## config.mk

```make
export PLATFORM = asap7
export DESIGN_NAME = muller_c_formal_flat
export DESIGN_NICKNAME = d
export VERILOG_FILES = /design/src/rtl/muller_c_formal_if.sv /design/src/rtl/muller_c_formal.sv /design/src/flat_wrapper.sv
export SDC_FILE = /design/constraint.sdc
export NUM_CORES = 1
export LEC_CHECK = 0
export BUFFER_PORTS_ARGS = -buffer_cell BUFx2_ASAP7_75t_R
export CAP_MARGIN = 20
export CORE_MARGIN = 0.75
export CORE_UTILIZATION = 35
export CORNER = WC
export CTS_BUF_LIST = BUFx4_ASAP7_75t_R
export CTS_CLUSTER_SIZE = 16
export DETAILED_ROUTE_END_ITERATION = 8
export SYNTH_ARGS = -nofsm -noshare
export SYNTH_HDL_FRONTEND = slang
export SYNTH_SLANG_ARGS = --single-unit
export TNS_END_PERCENT = 10
```

## constraint.sdc

```tcl
# times in ps, capacitances in fF
create_clock -name clk -period 290 [get_ports clk]
set_input_delay 14.5 -clock clk [delete_from_list [all_inputs] [get_ports clk]]
set_output_delay 14.5 -clock clk [all_outputs]
set_load 5 [all_outputs]
```

## src/rtl/muller_c_formal_if.sv

```systemverilog
// Stimulus/observation bundle for the clocked Muller C-element bank.
// The master side drives io_in; the slave side (the design) returns state and monitor flags.
interface muller_c_formal_if #(
  parameter int WIDTH = 6
);
  localparam int NP = WIDTH / 2;

  logic [WIDTH-1:0] io_in;
  logic [NP-1:0]    c_out;
  logic             c_all;
  logic             err;
  logic [3:0]       cov;

  modport master (output io_in, input c_out, input c_all, input err, input cov);
  modport slave  (input io_in, output c_out, output c_all, output err, output cov);
endinterface

```

## src/rtl/muller_c_formal.sv

```systemverilog
// Clocked bank of 2-input Muller C-elements merged by a WIDTH/2-input C-element,
// with an embedded protocol monitor (sticky err) and sticky cover flags.
module muller_c_formal #(
  parameter int   WIDTH     = 6,
  parameter logic RESET_VAL = 1'b0
) (
  input  logic               clk,
  input  logic               rst_n,
  muller_c_formal_if.slave   bus
);
  localparam int NP = WIDTH / 2;

  function automatic logic c_elem2(input logic a, input logic b, input logic c);
    return (a & b) | (c & (a | b));
  endfunction

  function automatic logic c_merge(input logic [NP-1:0] v, input logic c);
    return (&v) | (c & (|v));
  endfunction

  logic [NP-1:0]    c_q, c_d;
  logic             call_q, call_d;
  logic [WIDTH-1:0] pio_q;
  logic [NP-1:0]    pc_q;
  logic             pca_q;
  logic             vld_q;
  logic [NP-1:0]    risen_q, risen_d;
  logic             err_q, err_d;
  logic [3:0]       cov_q, cov_d;
  logic             viol_s;

  // Next state of the C-elements and the monitor/cover flags.
  always_comb begin
    c_d     = c_q;
    viol_s  = 1'b0;
    for (int k = 0; k < NP; k++) begin
      c_d[k] = c_elem2(bus.io_in[2*k], bus.io_in[2*k+1], c_q[k]);
      // A disagreeing pair must hold; an agreeing pair must drive the state to its value.
      viol_s = viol_s
             | ((pio_q[2*k] ^ pio_q[2*k+1]) & (c_q[k] ^ pc_q[k]))
             | (~(pio_q[2*k] ^ pio_q[2*k+1]) & (pio_q[2*k] ^ pc_q[k]) & ~(c_q[k] ^ pc_q[k]));
    end
    call_d  = c_merge(c_q, call_q);
    viol_s  = viol_s | ((call_q ^ pca_q) & ~(&pc_q) & (|pc_q));
    err_d   = err_q | (vld_q & viol_s);
    risen_d = risen_q | (c_d & ~c_q);
    cov_d   = cov_q;
    cov_d[0] = cov_q[0] | (|(c_d & ~c_q));
    cov_d[1] = cov_q[1] | (|(c_q & ~c_d & risen_q));
    cov_d[2] = cov_q[2] | (call_d & ~call_q);
    cov_d[3] = cov_q[3] | (~call_d & call_q);
  end

  // State, history and sticky flag registers.
  always_ff @(posedge clk or negedge rst_n) begin
    if (!rst_n) begin
      c_q     <= {NP{RESET_VAL}};
      call_q  <= RESET_VAL;
      pio_q   <= {WIDTH{1'b0}};
      pc_q    <= {NP{RESET_VAL}};
      pca_q   <= RESET_VAL;
      vld_q   <= 1'b0;
      risen_q <= {NP{1'b0}};
      err_q   <= 1'b0;
      cov_q   <= 4'b0000;
    end else begin
      c_q     <= c_d;
      call_q  <= call_d;
      pio_q   <= bus.io_in;
      pc_q    <= c_q;
      pca_q   <= call_q;
      vld_q   <= 1'b1;
      risen_q <= risen_d;
      err_q   <= err_d;
      cov_q   <= cov_d;
    end
  end

  assign bus.c_out = c_q;
  assign bus.c_all = call_q;
  assign bus.err   = err_q;
  assign bus.cov   = cov_q;
endmodule

```

## src/flat_wrapper.sv

```systemverilog
// flat-port wrapper written by rule: the top's interface ports become plain ports
module muller_c_formal_flat 
#(
  parameter int   WIDTH     = 6,
  parameter logic RESET_VAL = 1'b0
)
  (clk, rst_n, bus_io_in, bus_c_out, bus_c_all, bus_err, bus_cov);
  muller_c_formal_if #(.WIDTH(WIDTH)) bus_i ();
  input  logic clk;
  input  logic rst_n;
  input wire logic [$bits(bus_i.io_in)-1:0] bus_io_in;
  output wire logic [$bits(bus_i.c_out)-1:0] bus_c_out;
  output wire logic [$bits(bus_i.c_all)-1:0] bus_c_all;
  output wire logic [$bits(bus_i.err)-1:0] bus_err;
  output wire logic [$bits(bus_i.cov)-1:0] bus_cov;
  assign bus_i.io_in = bus_io_in;
  assign bus_c_out = bus_i.c_out;
  assign bus_c_all = bus_i.c_all;
  assign bus_err = bus_i.err;
  assign bus_cov = bus_i.cov;
  muller_c_formal #(.WIDTH(WIDTH), .RESET_VAL(RESET_VAL)) u_core (.clk(clk), .rst_n(rst_n), .bus(bus_i));
endmodule
```

# Yosys cells after proc, flatten, opt, wreduce, memory -nomap -nowiden
# Cells that the tools add are included.
dict set report classes {
  reduce_logical 6
  bitwise 64
}
# cell count
set ops {}
lappend ops {{$and A1 B1 Y1} 21}
lappend ops {{$or A1 B1 Y1} 18}
lappend ops {{$reduce_or A3 Y1} 4}
lappend ops {{$xor A1 B1 Y1} 10}
lappend ops {{$and A3 B3 Y3} 3}
lappend ops {{$not A1 Y1} 9}
lappend ops {{$not A3 Y3} 2}
lappend ops {{$reduce_and A3 Y1} 2}
lappend ops {{$or A3 B3 Y3} 1}
dict set report totals {
  inputBits 8
  elab_cells 79
  ff_bits 23
}

# Longest topological paths before layout
# Gate-level depths: netlist (run 1).
dict set report depth {
  depth_word 12
  depth_mapped 6
  ltp_nobuf 5
}

# Worst setup path after synthesis (run 1)
# OpenSTA, ideal clock, no wires.
dict set report synth_timing {
  path_kind {register to register}
  from {register u_core.c_q[1], in the netlist u_core.bus.c_out[1]}
  to {register u_core.err_q, in the netlist u_core.bus.err}
  setup_slack_ps -37.2
  path_buffers 1
  path_stages_with_launch 7
  setup_ps 37.6
  t_arrival_ps 289.6
  required_time_ps 252.4
  cell_sequence {DFFASRHQNx1 > BUFx6f > AND2x4 > OR4x1 > AND4x1 > AO21x2 > NAND2x2}
}
dict set report synth_via {
  elab_chain_len 9
  elab_cells_between_ends 11
  cone_classes {11 x bitwise}
}
# item line
set synth_lines {}
lappend synth_lines {{start: declaration} muller_c_formal.sv:21} ;# logic [NP-1:0] c_q, c_d;
lappend synth_lines {{start signal: assignment} muller_c_formal.sv:57} ;# c_q <= {NP{RESET_VAL}};
lappend synth_lines {{$xor A1 B1 Y1 *} {muller_c_formal.sv:40, muller_c_formal.sv:41}}
lappend synth_lines {{$and A1 B1 Y1 or $not A1 Y1 (tied branches)} {muller_c_formal.sv:40, muller_c_formal.sv:41}}
lappend synth_lines {{$or A1 B1 Y1 or $and A1 B1 Y1 (tied branches)} {muller_c_formal.sv:40, muller_c_formal.sv:41}}
lappend synth_lines {{$or A1 B1 Y1 *} muller_c_formal.sv:41} ;# | (~(pio_q[2*k] ^ pio_q[2*k+1]) & (pio_q[2*k] ^ pc_q[k]) & ~(c_q[k] ^ pc_q[k]));
lappend synth_lines {{$or A1 B1 Y1 *} muller_c_formal.sv:40} ;# | ((pio_q[2*k] ^ pio_q[2*k+1]) & (c_q[k] ^ pc_q[k]))
lappend synth_lines {{$or A1 B1 Y1 *} muller_c_formal.sv:41}
lappend synth_lines {{$or A1 B1 Y1 *} muller_c_formal.sv:44} ;# viol_s = viol_s | ((call_q ^ pca_q) & ~(&pc_q) & (|pc_q));
lappend synth_lines {{$and A1 B1 Y1 *} muller_c_formal.sv:45} ;# err_d = err_q | (vld_q & viol_s);
lappend synth_lines {{$or A1 B1 Y1 *} muller_c_formal.sv:45}
lappend synth_lines {{via u_core.err_d} muller_c_formal.sv:28} ;# logic err_q, err_d;
lappend synth_lines {{end signal: assignment} muller_c_formal.sv:74} ;# err_q <= err_d;
lappend synth_lines {{end: declaration} muller_c_formal.sv:28}
# Mark *: on every way through the listed nets, which the timed path passes. The rest lies on a longest branch.

# Final worst setup path (run 1)
dict set report layout_timing {
  from {register u_core.pio_q[3]}
  to {register u_core.err_q, in the netlist u_core.bus.err}
}
dict set report layout_via {
  elab_chain_len 10
  elab_cells_between_ends 12
  cone_classes {12 x bitwise}
}
# item line
set layout_lines {}
lappend layout_lines {{start: declaration} muller_c_formal.sv:23} ;# logic [WIDTH-1:0] pio_q;
lappend layout_lines {{start signal: assignment} muller_c_formal.sv:59} ;# pio_q <= {WIDTH{1'b0}};
lappend layout_lines {{start signal: assignment} muller_c_formal.sv:69} ;# pio_q <= bus.io_in;
lappend layout_lines {{$xor A1 B1 Y1 *} {muller_c_formal.sv:40, muller_c_formal.sv:41}}
lappend layout_lines {{$not A1 Y1} muller_c_formal.sv:41}
lappend layout_lines {{$and A1 B1 Y1 (2 in series)} muller_c_formal.sv:41}
lappend layout_lines {{$or A1 B1 Y1 *} muller_c_formal.sv:41}
lappend layout_lines {{$or A1 B1 Y1 *} muller_c_formal.sv:40}
lappend layout_lines {{$or A1 B1 Y1 *} muller_c_formal.sv:41}
lappend layout_lines {{$or A1 B1 Y1 *} muller_c_formal.sv:44}
lappend layout_lines {{$and A1 B1 Y1 *} muller_c_formal.sv:45}
lappend layout_lines {{$or A1 B1 Y1 *} muller_c_formal.sv:45}
lappend layout_lines {{via u_core.err_d} muller_c_formal.sv:28}
# Marked as above.

==> results.cfg, run 1 <==
[outcome]
status = complete, but fails checks
violations = negative setup slack

[cells_and_area]
fillers = 216
finalInstanceArea_um2 = 21.8
area_growth_pct = 45.9
drive_gt1_share_pct = 48.8
nets = 171
final_cells = 208
n_antenna_cell = 0

[placement]
dpl.cell_count = 182
gp_congestion = 0.489
numPortBuffers = 16
dpl.hpwl_um = 191
place_area_um2 = 18.9

[timing]
finalCritPeriodShare_pct = 112
finClkSkew_ps = 3.87
hold_viol = 0
tightest_slew_ps = 155
setup_violations = 6
final_max_slew_viol_count = 0
rsz0062_at_grt = true
layout_setup_ws_ps = -35.6
fin_crit_ps = 326
slew_headroom_pct = 51.5
timing.hold.ws_ps = 0.919
fmax_mhz = 3070

[setup_path]
rrSetupSlack_ps = -36
cp.buffers_inverters = 0
reg2reg_to = u_core.bus.err
crit_slowest_cell = DFFASRHQNx1
reg2regPathDepth = 5
reg2reg_from = u_core.pio_q[3]
crit_arrival_ps = 373
crit_family = simple AND/OR/NAND/NOR gates
path_cells = AND2x4, OR4x1, AND4x1, AO21x2, NAND2x2
path_max_fanout = 2
slowest_delay_ps = 116
critPathRequiredTime_ps = 337
critical_path_class = register to register
start_kind = register
endpoint_kind = register

[detailed_routing]
wl_um = 252
drc_errors = 0
drt-m2-wl_um = 87
dr.pass1.iters = 2
m4_wirelength_um = 15
vias = 1040
ant_nets = 0
viasPerCell = 5.00
route.m3.wl_um = 137
wire_per_inst_um = 1.21
drt_iter0_drc = 14

[power_and_ir_drop]
seq_power_share_pct = 43.3
leakagePower_nw = 207
clkPwrFrac_pct = 23.8
p_sw_share_pct = 30.3
combPwrFrac_pct = 32.8
max-vdd-ir-drop_mv = 3.24
p_sw_mw = 0.0519
power_density_nw_per_um2 = 7840
power.internal_mw = 0.119

[synth]
synth_comb_area_leader = simple AND/OR/NAND/NOR gates
postSynthCellCount = 89
synth_warnings = 1
synth_area_um2 = 14.9
synth-compound-area-share_pct = 5.66
synth_top_area_share_pct = 58.3
synth-adder-area-share_pct = 2.63
ys_seq_elements = 23
ys_seq_area_share_pct = 58.3
yosys-top-cells-area = DFFASRHQNx1 58%, OR4x1 4.8%, INVx1 4.4%
syn_avg_cell_area_um2 = 0.168
synthXorXnorAreaFrac_pct = 5.37
yosysTopAreaCell = DFFASRHQNx1
synth-simple-area-share_pct = 19.9
ys_types = 28

[clock_tree]
cts_tree = built
clk-insertion-delay-late_ps = 75
numCtsBuffers = 3
clkSinkCount = 23
root_buffer = BUFx4
cts_htree_levels = 1
clk_pin_slew_worst_paths_ps = 36
cts.path.max_buffers = 2

[grt]
first_global_vias = 1062
grt_max_degree = 24
grt_overflow = 0
grt_first_pass_wirelength_um = 445
grt_use_total_pct = 5.47

[die]
core_region_area_um2 = 40.2
die_height_um = 8.03
rows = 23
initial_core_util_pct = 37.1
ios = 17
dieArea_um2 = 64.5
die_w_um = 8.03

[job]
max-cap-violations = 0

[min_path]
hold_path_class = input port to asynchronous set/reset pin
-- area by class of cell --
cell class | instances | area (µm²) | share of cell area, %
flip-flops and latches | 23 | 8.72 | 40.0
multi-input cells | 45 | 5.07 | 23.3
well taps | 46 | 1.34 | 6.15
tie cells | 24 | 1.05 | 4.82
inverters | 17 | 0.846 | 3.88
clock buffers | 4 | 0.408 | 1.87
repair buffers | 49 | 4.36 | 20.0
-- cell usage in the layout, fill, tap and decap left out, types with 2 or more instances in the layout --
master / instances
INVx1: 13
NOR2x1: 2
AOI22x1: 2
BUFx3: 8
TIEHIx1: 24
DFFASRHQNx1: 23
BUFx12f: 2
BUFx2: 35
BUFx6f: 4
BUFx4: 4
XOR2x2: 4
AND2x2: 2
NAND2x1: 2
MAJx2: 3
OR4x2: 2
AND4x1: 3
OR4x1: 7
AND3x1: 3
INVx3: 3
OR2x2: 4
-- sequential cells by signal, indices dropped and copies added, names as in the netlist --
| signal | count |
|---|---|
| u_core.bus.c_all | 1 |
| u_core.bus.c_out | 3 |
| u_core.bus.cov | 4 |
| u_core.bus.err | 1 |
| u_core.pc_q | 3 |
| u_core.pca_q | 1 |
| u_core.pio_q | 6 |
| u_core.risen_q | 3 |
| u_core.vld_q | 1 |
-- how the worst max path moves through the flow --
| stage | startpoint | to | slack (ps) | cells after the start |
|---|---|---|---|---|
| after global routing | u_core.pc_q[1] | u_core.bus.err | -43 | 5 |
| after detailed placement | u_core.pc_q[1] | u_core.bus.err | -37 | 5 |
| after global placement | u_core.pc_q[1] | u_core.bus.err | -34 | 5 |
| final | u_core.pio_q[3] | u_core.bus.err | -36 | 5 |
| after floorplan | u_core.bus.c_out[1] | u_core.bus.err | -34 | 6 |
| after CTS | u_core.pc_q[1] | u_core.bus.err | -39 | 5 |
-- synthesized netlist by cell type --
cell type	n
AND2x2	2
AND2x4	1
AND3x1	3
AND4x1	3
AND4x2	1
AO21x1	1
AO21x2	1
AO221x1	1
AOI21x1	1
AOI22x1	2
BUFx3	1
BUFx6f	2
DFFASRHQNx1	23
INVx1	15
INVx2	1
INVx3	1
MAJx2	3
NAND2x1	2
NAND2x2	1
NOR2x1	3
OA21x2	1
OR2x2	4
OR3x1	1
OR4x1	7
OR4x2	2
TIEHIx1	1
XNOR2x2	1
XOR2x2	4
-- worst min-delay path, stage by stage --
cell   delay, ps
BUFx2         19
BUFx2         23
BUFx2         74
-- repair_timing --
item / 4_1_cts / 5_1_grt
hold buffers: 20 / 0
setup endpoints to repair: 7 / 7
setup buffers: 1 / 1
hold endpoints to repair: 34 / 0
gates resized for setup: 25 / 5
pin swaps: 0 / 3
-- kinds of logic after synthesis --
group	Yosys count
simple gates	30
flops	23
buf+inv	20
compound gates	7
xor+xnor	5
fa+ha+maj	3
other cells	1
-- power groups by stage --
stage | Clock [mW] | Combinational [mW] | Sequential, mW
2_1_floorplan | 0 | 0.0344 | 0.0746
3_3_place_gp | 0 | 0.0444 | 0.0757
3_5_place_dp | 0 | 0.0448 | 0.0759
4_1_cts | 0.0415 | 0.0548 | 0.0741
5_1_grt | 0.0441 | 0.0588 | 0.0746
6_report | 0.0407 | 0.0561 | 0.0741
-- per-stage QoR --
stage | setup TNS [ps] | setup WS (ps) | util (%) | total power, mW
6_report | -69.7 | -35.6 | 54.2 | 0.171
5_1_grt | -128 | -43.0 | 54.2 | 0.177
4_1_cts | -82.9 | -38.7 | 53.7 | 0.170
3_5_place_dp | -53.2 | -37.0 | 47.0 | 0.121
3_3_place_gp | -47.9 | -33.8 | 47.0 | 0.120
2_1_floorplan | -33.8 | -33.8 | - | 0.109
-- metal layers --
layer / global-route usage [%] / share of wire [%] / vias to the layer above
M7: 0 / 0 / -
M2: 10.3 / 35 / 578
M6: 0 / 0 / 0
M1: - / - / 411
M3: 12.2 / 54 / 38
M5: 2.32 / 4.4 / 0
M4: 1.70 / 6.0 / 13
(Power assumes the default switching activity.)
==> run 2, diff against run 1 <==
BUFFER_PORTS_ARGS = -buffer_cell BUFx4_ASAP7_75t_R   (was -buffer_cell BUFx2_ASAP7_75t_R)
==> results.cfg, run 2 (synthesized netlist as in run 1, its figures left out) <==
[outcome]
status = complete, but fails checks
violations = negative setup slack

[clock_tree]
clk_pin_slew_worst_paths_ps = 36
root_buffer = BUFx4
clkSinkCount = 23
cts_tree = built
cts_htree_levels = 1
cts.path.max_buffers = 2
numCtsBuffers = 3
clk-insertion-delay-late_ps = 75

[die]
die_height_um = 8.03
rows = 23
die_w_um = 8.03
dieArea_um2 = 64.5
initial_core_util_pct = 37.1
core_region_area_um2 = 40.2
ios = 17

[power_and_ir_drop]
max-vdd-ir-drop_mv = 2.76
leakagePower_nw = 212
clkPwrFrac_pct = 23.6
p_sw_mw = 0.0517
p_total_mw = 0.172
power_density_nw_per_um2 = 7890
power.internal_mw = 0.120
combPwrFrac_pct = 33.5
p_sw_share_pct = 30.0
seq_power_share_pct = 42.9

[timing]
final_max_slew_viol_count = 0
rsz0062_at_grt = true
slew_headroom_pct = 50.5
finalCritPeriodShare_pct = 110
setup_violations = 5
layout_setup_ws_ps = -29.3
setup_tns_ps = -86.2
fin_crit_ps = 319
tightest_slew_ps = 158
finClkSkew_ps = 3.57
hold_viol = 0
timing.hold.ws_ps = 3.15
fmax_mhz = 3130

[setup_path]
crit_arrival_ps = 367
path_max_fanout = 5
endpoint_kind = register
critPathRequiredTime_ps = 337
critical_path_class = register to register
start_kind = register

[cells_and_area]
regMostFlops = u_core.pio_q
final_cell_mix = 24 x TIEHIx1, 23 x DFFASRHQNx1, 21 x BUFx2
fillers = 212
drive_gt1_share_pct = 46.8
mostFrequentLayoutCell = TIEHIx1
finalInstanceArea_um2 = 21.8
n_antenna_cell = 0
nets = 167
area_growth_pct = 46.1
final_cells = 204
largest_register_ffs = 6

[grt]
grt_max_degree = 24
grt_use_total_pct = 5.54
first_global_vias = 1058
grt_overflow = 0
grt_first_pass_wirelength_um = 461

[min_path]
hold_path_class = input port to register

[placement]
dpl.hpwl_um = 188
place_area_um2 = 19.4
numPortBuffers = 16
gp_congestion = 0.485
dpl.cell_count = 182

[job]
max-cap-violations = 0

[detailed_routing]
ant_nets = 0
wl_um = 255
dr.pass1.iters = 2
viasPerCell = 5.03
vias = 1026
wire_per_inst_um = 1.25
drc_errors = 0
drt_iter0_drc = 18
-- run 2: changes by cell type in the layout (fill, tap and decap cells not counted), sizes merged --
| cell | previous run | this run |
|---|---|---|
| BUF | 53 | 49 |
-- run 2: metal layers --
layer / vias to the layer above / wire length, µm / share of wire, % / track usage (%)
M1: 403 / - / - / -
M2: 580 / 97 / 38 / 11.5
M3: 30 / 135 / 53 / 12.1
M4: 13 / 13 / 5.1 / 1.51
M5: 0 / 7 / 2.7 / 1.86
M6: 0 / 0 / 0 / 0
M7: - / 0 / 0 / 0
-- run 2: final cells by class --
class / instances / area [µm²] / share of cell area (%)
well taps: 46 / 1.34 / 6.15
clock buffers: 4 / 0.408 / 1.87
flip-flops and latches: 23 / 8.72 / 39.9
repair buffers: 45 / 4.45 / 20.4
inverters: 17 / 0.846 / 3.87
tie cells: 24 / 1.05 / 4.81
multi-input cells: 45 / 5.02 / 23.0
-- run 2: critical path: stages (launching register included) --
cell and delay (ps):
DFFASRHQNx1 127, XOR2x2 69, AOI22x1 14, AND4x1 25
AO21x2 41, NAND2x2 15
-- run 2: what timing repair did --
item                                    4_1_cts  5_1_grt
endpoints found under the setup margin        7        7
pin swaps                                     3        8
gates resized for setup                      20        2
endpoints found under the hold margin        32        0
hold buffers                                 14        0
setup buffers                                 4        0
-- run 2: worst paths after layout --
kind | start | end | slack, ps | cells past startpoint
worst max-delay path | u_core.bus.c_out[2] | u_core.bus.err | -29 | 5
worst min register to register | u_core.bus.cov[2] | u_core.bus.cov[2] | 79 | 1
worst min-delay path | bus_io_in[0] | u_core.pio_q[0] | 3 | 3
min in group asynchronous | rst_n | u_core.vld_q | 9 | 3
worst max register to register | u_core.bus.c_out[2] | u_core.bus.err | -29 | 5
max in group asynchronous | rst_n | u_core.risen_q[0] | 239 | 3
-- run 2: power by group through the flow --
stage | clock, mW | combinational (mW) | sequential [mW]
after floorplan | 0 | 0.0344 | 0.0746
after global placement | 0 | 0.0472 | 0.0757
after detailed placement | 0 | 0.0477 | 0.0758
after CTS | 0.0418 | 0.0575 | 0.0740
after global routing | 0.0441 | 0.0607 | 0.0744
final | 0.0406 | 0.0577 | 0.0740
-- run 2: metrics by stage --
stage          setup WS [ps]  utilization [%]
2_1_floorplan          -33.8                -
3_3_place_gp           -33.9             48.1
3_5_place_dp           -38.6             48.1
4_1_cts                -28.6             54.2
5_1_grt                -38.3             54.2
6_report               -29.3             54.2
==> run 3, diff against run 2 <==
SETUP_SLACK_MARGIN = 2.0   (was default)
SKIP_CTS_REPAIR_TIMING = 1   (was default)
clock period = 280 ps   (was 290 ps; I/O delays follow)
==> results.cfg, run 3 (synthesized netlist as in run 1, its figures left out) <==
[timing]
setup_violations = 7
slew_headroom_pct = 50.9
final_max_slew_viol_count = 0
tightest_slew_ps = 157
setup_tns_ps = -174
fin_crit_ps = 328
finClkSkew_ps = 3.35
fmax_mhz = 3050
hold_viol = 0
finalCritPeriodShare_pct = 117
rsz0062_at_grt = true
layout_setup_ws_ps = -48.0

[grt]
grt_max_degree = 24
grt_use_total_pct = 4.83
grt_first_pass_wirelength_um = 396
first_global_vias = 933
grt_overflow = 0

[clock_tree]
clkSinkCount = 23
clk-insertion-delay-late_ps = 75
clk_pin_slew_worst_paths_ps = 37
root_buffer = BUFx4
cts_tree = built
cts_htree_levels = 1
numCtsBuffers = 3
cts.path.max_buffers = 2

[detailed_routing]
route.m3.wl_um = 131
m4_wirelength_um = 17
viasPerCell = 5.02
drt-m2-wl_um = 95
vias = 1025
drt_iter0_drc = 23
wire_per_inst_um = 1.23
dr.pass1.iters = 3
drc_errors = 0
wl_um = 251
ant_nets = 0
highest_layer = M5

[setup_path]
crit_arrival_ps = 379
rrSetupSlack_ps = -48
start_kind = register
critPathRequiredTime_ps = 331
endpoint_kind = register
path_max_fanout = 2
critical_path_class = register to register

[cells_and_area]
regMostFlops = u_core.pio_q
mostFrequentLayoutCell = TIEHIx1
largest_register_ffs = 6
area_growth_pct = 46.6
nets = 167
final_cell_mix = 24 x TIEHIx1, 23 x DFFASRHQNx1, 19 x BUFx2
final_cells = 204
drive_gt1_share_pct = 46.2
finalInstanceArea_um2 = 21.9
n_antenna_cell = 0

[placement]
dpl.hpwl_um = 187
numPortBuffers = 16
gp_congestion = 0.488
place_area_um2 = 19.4
place_ws_ps = -48.2
dpl.cell_count = 183

[power_and_ir_drop]
max-vdd-ir-drop_mv = 3.36
power_density_nw_per_um2 = 8300
leakagePower_nw = 217

[die]
die_w_um = 8.03
core_region_area_um2 = 40.2
dieArea_um2 = 64.5
rows = 23
die_height_um = 8.03
ios = 17
initial_core_util_pct = 37.1

[outcome]
status = complete, but fails checks
violations = negative setup slack

[min_path]
hold_path_class = input port to register

[job]
max-cap-violations = 0
==> run 3: cell types whose count changed in the layout (fill, tap and decap cells not counted) <==
cell,before,now
BUFx2,21,19
BUFx12f,2,3
INVx3,3,2
INVx1,13,14
BUFx6f,5,3
BUFx4f,0,1
BUFx3,5,7
==> run 3: layout make-up <==
cell class              instances  area, µm²
well taps                      46       1.34
fillers                       209       18.3
multi-input cells              45       5.02
tie cells                      24       1.05
clock buffers                   4      0.408
inverters                      17      0.816
repair buffers                 45       4.56
flip-flops and latches         23       8.72
==> run 3: through the flow <==
step	hold WS, ps	utilization [%]	total power [mW]
finish	3.18	54.5	0.182
floorplan	-14.2	-	0.113
global route	2.05	54.5	0.188
CTS	-54.4	49.3	0.170
detailed placement	35.9	48.3	0.129
global placement	35.5	48.3	0.128
==> run 3: routing by layer <==
layer / track usage (%) / up-vias
M4: 2.02 / 13
M1: - / 403
M3: 9.94 / 45
M6: 0 / 0
M7: 0 / -
M2: 9.95 / 564
M5: 1.72 / 0
==> run 3: worst paths after layout <==
check                                   from                end  cells past startpoint
min                             bus_io_in[0]    u_core.pio_q[0]                      3
min reg2reg                u_core.bus.cov[2]  u_core.bus.cov[2]                      1
max in group asynchronous              rst_n  u_core.bus.cov[2]                      3
max                         u_core.bus.c_all     u_core.bus.err                      6
max reg2reg                 u_core.bus.c_all     u_core.bus.err                      6
min in group asynchronous              rst_n     u_core.bus.err                      3
==> run 3: critical path, cell delays in order (launching register included) <==
cell and delay, ps:
DFFASRHQNx1 94, BUFx3 32, XNOR2x2 51, AO221x1 46
AND4x1 24, AO21x2 40, NAND2x2 15
==> run 3: power by group <==
part	switching [mW]	total (mW)	internal (mW)
registers	0.00505	0.0765	0.0714
logic	0.0270	0.0633	0.0361
clock network	0.0220	0.0421	0.0201
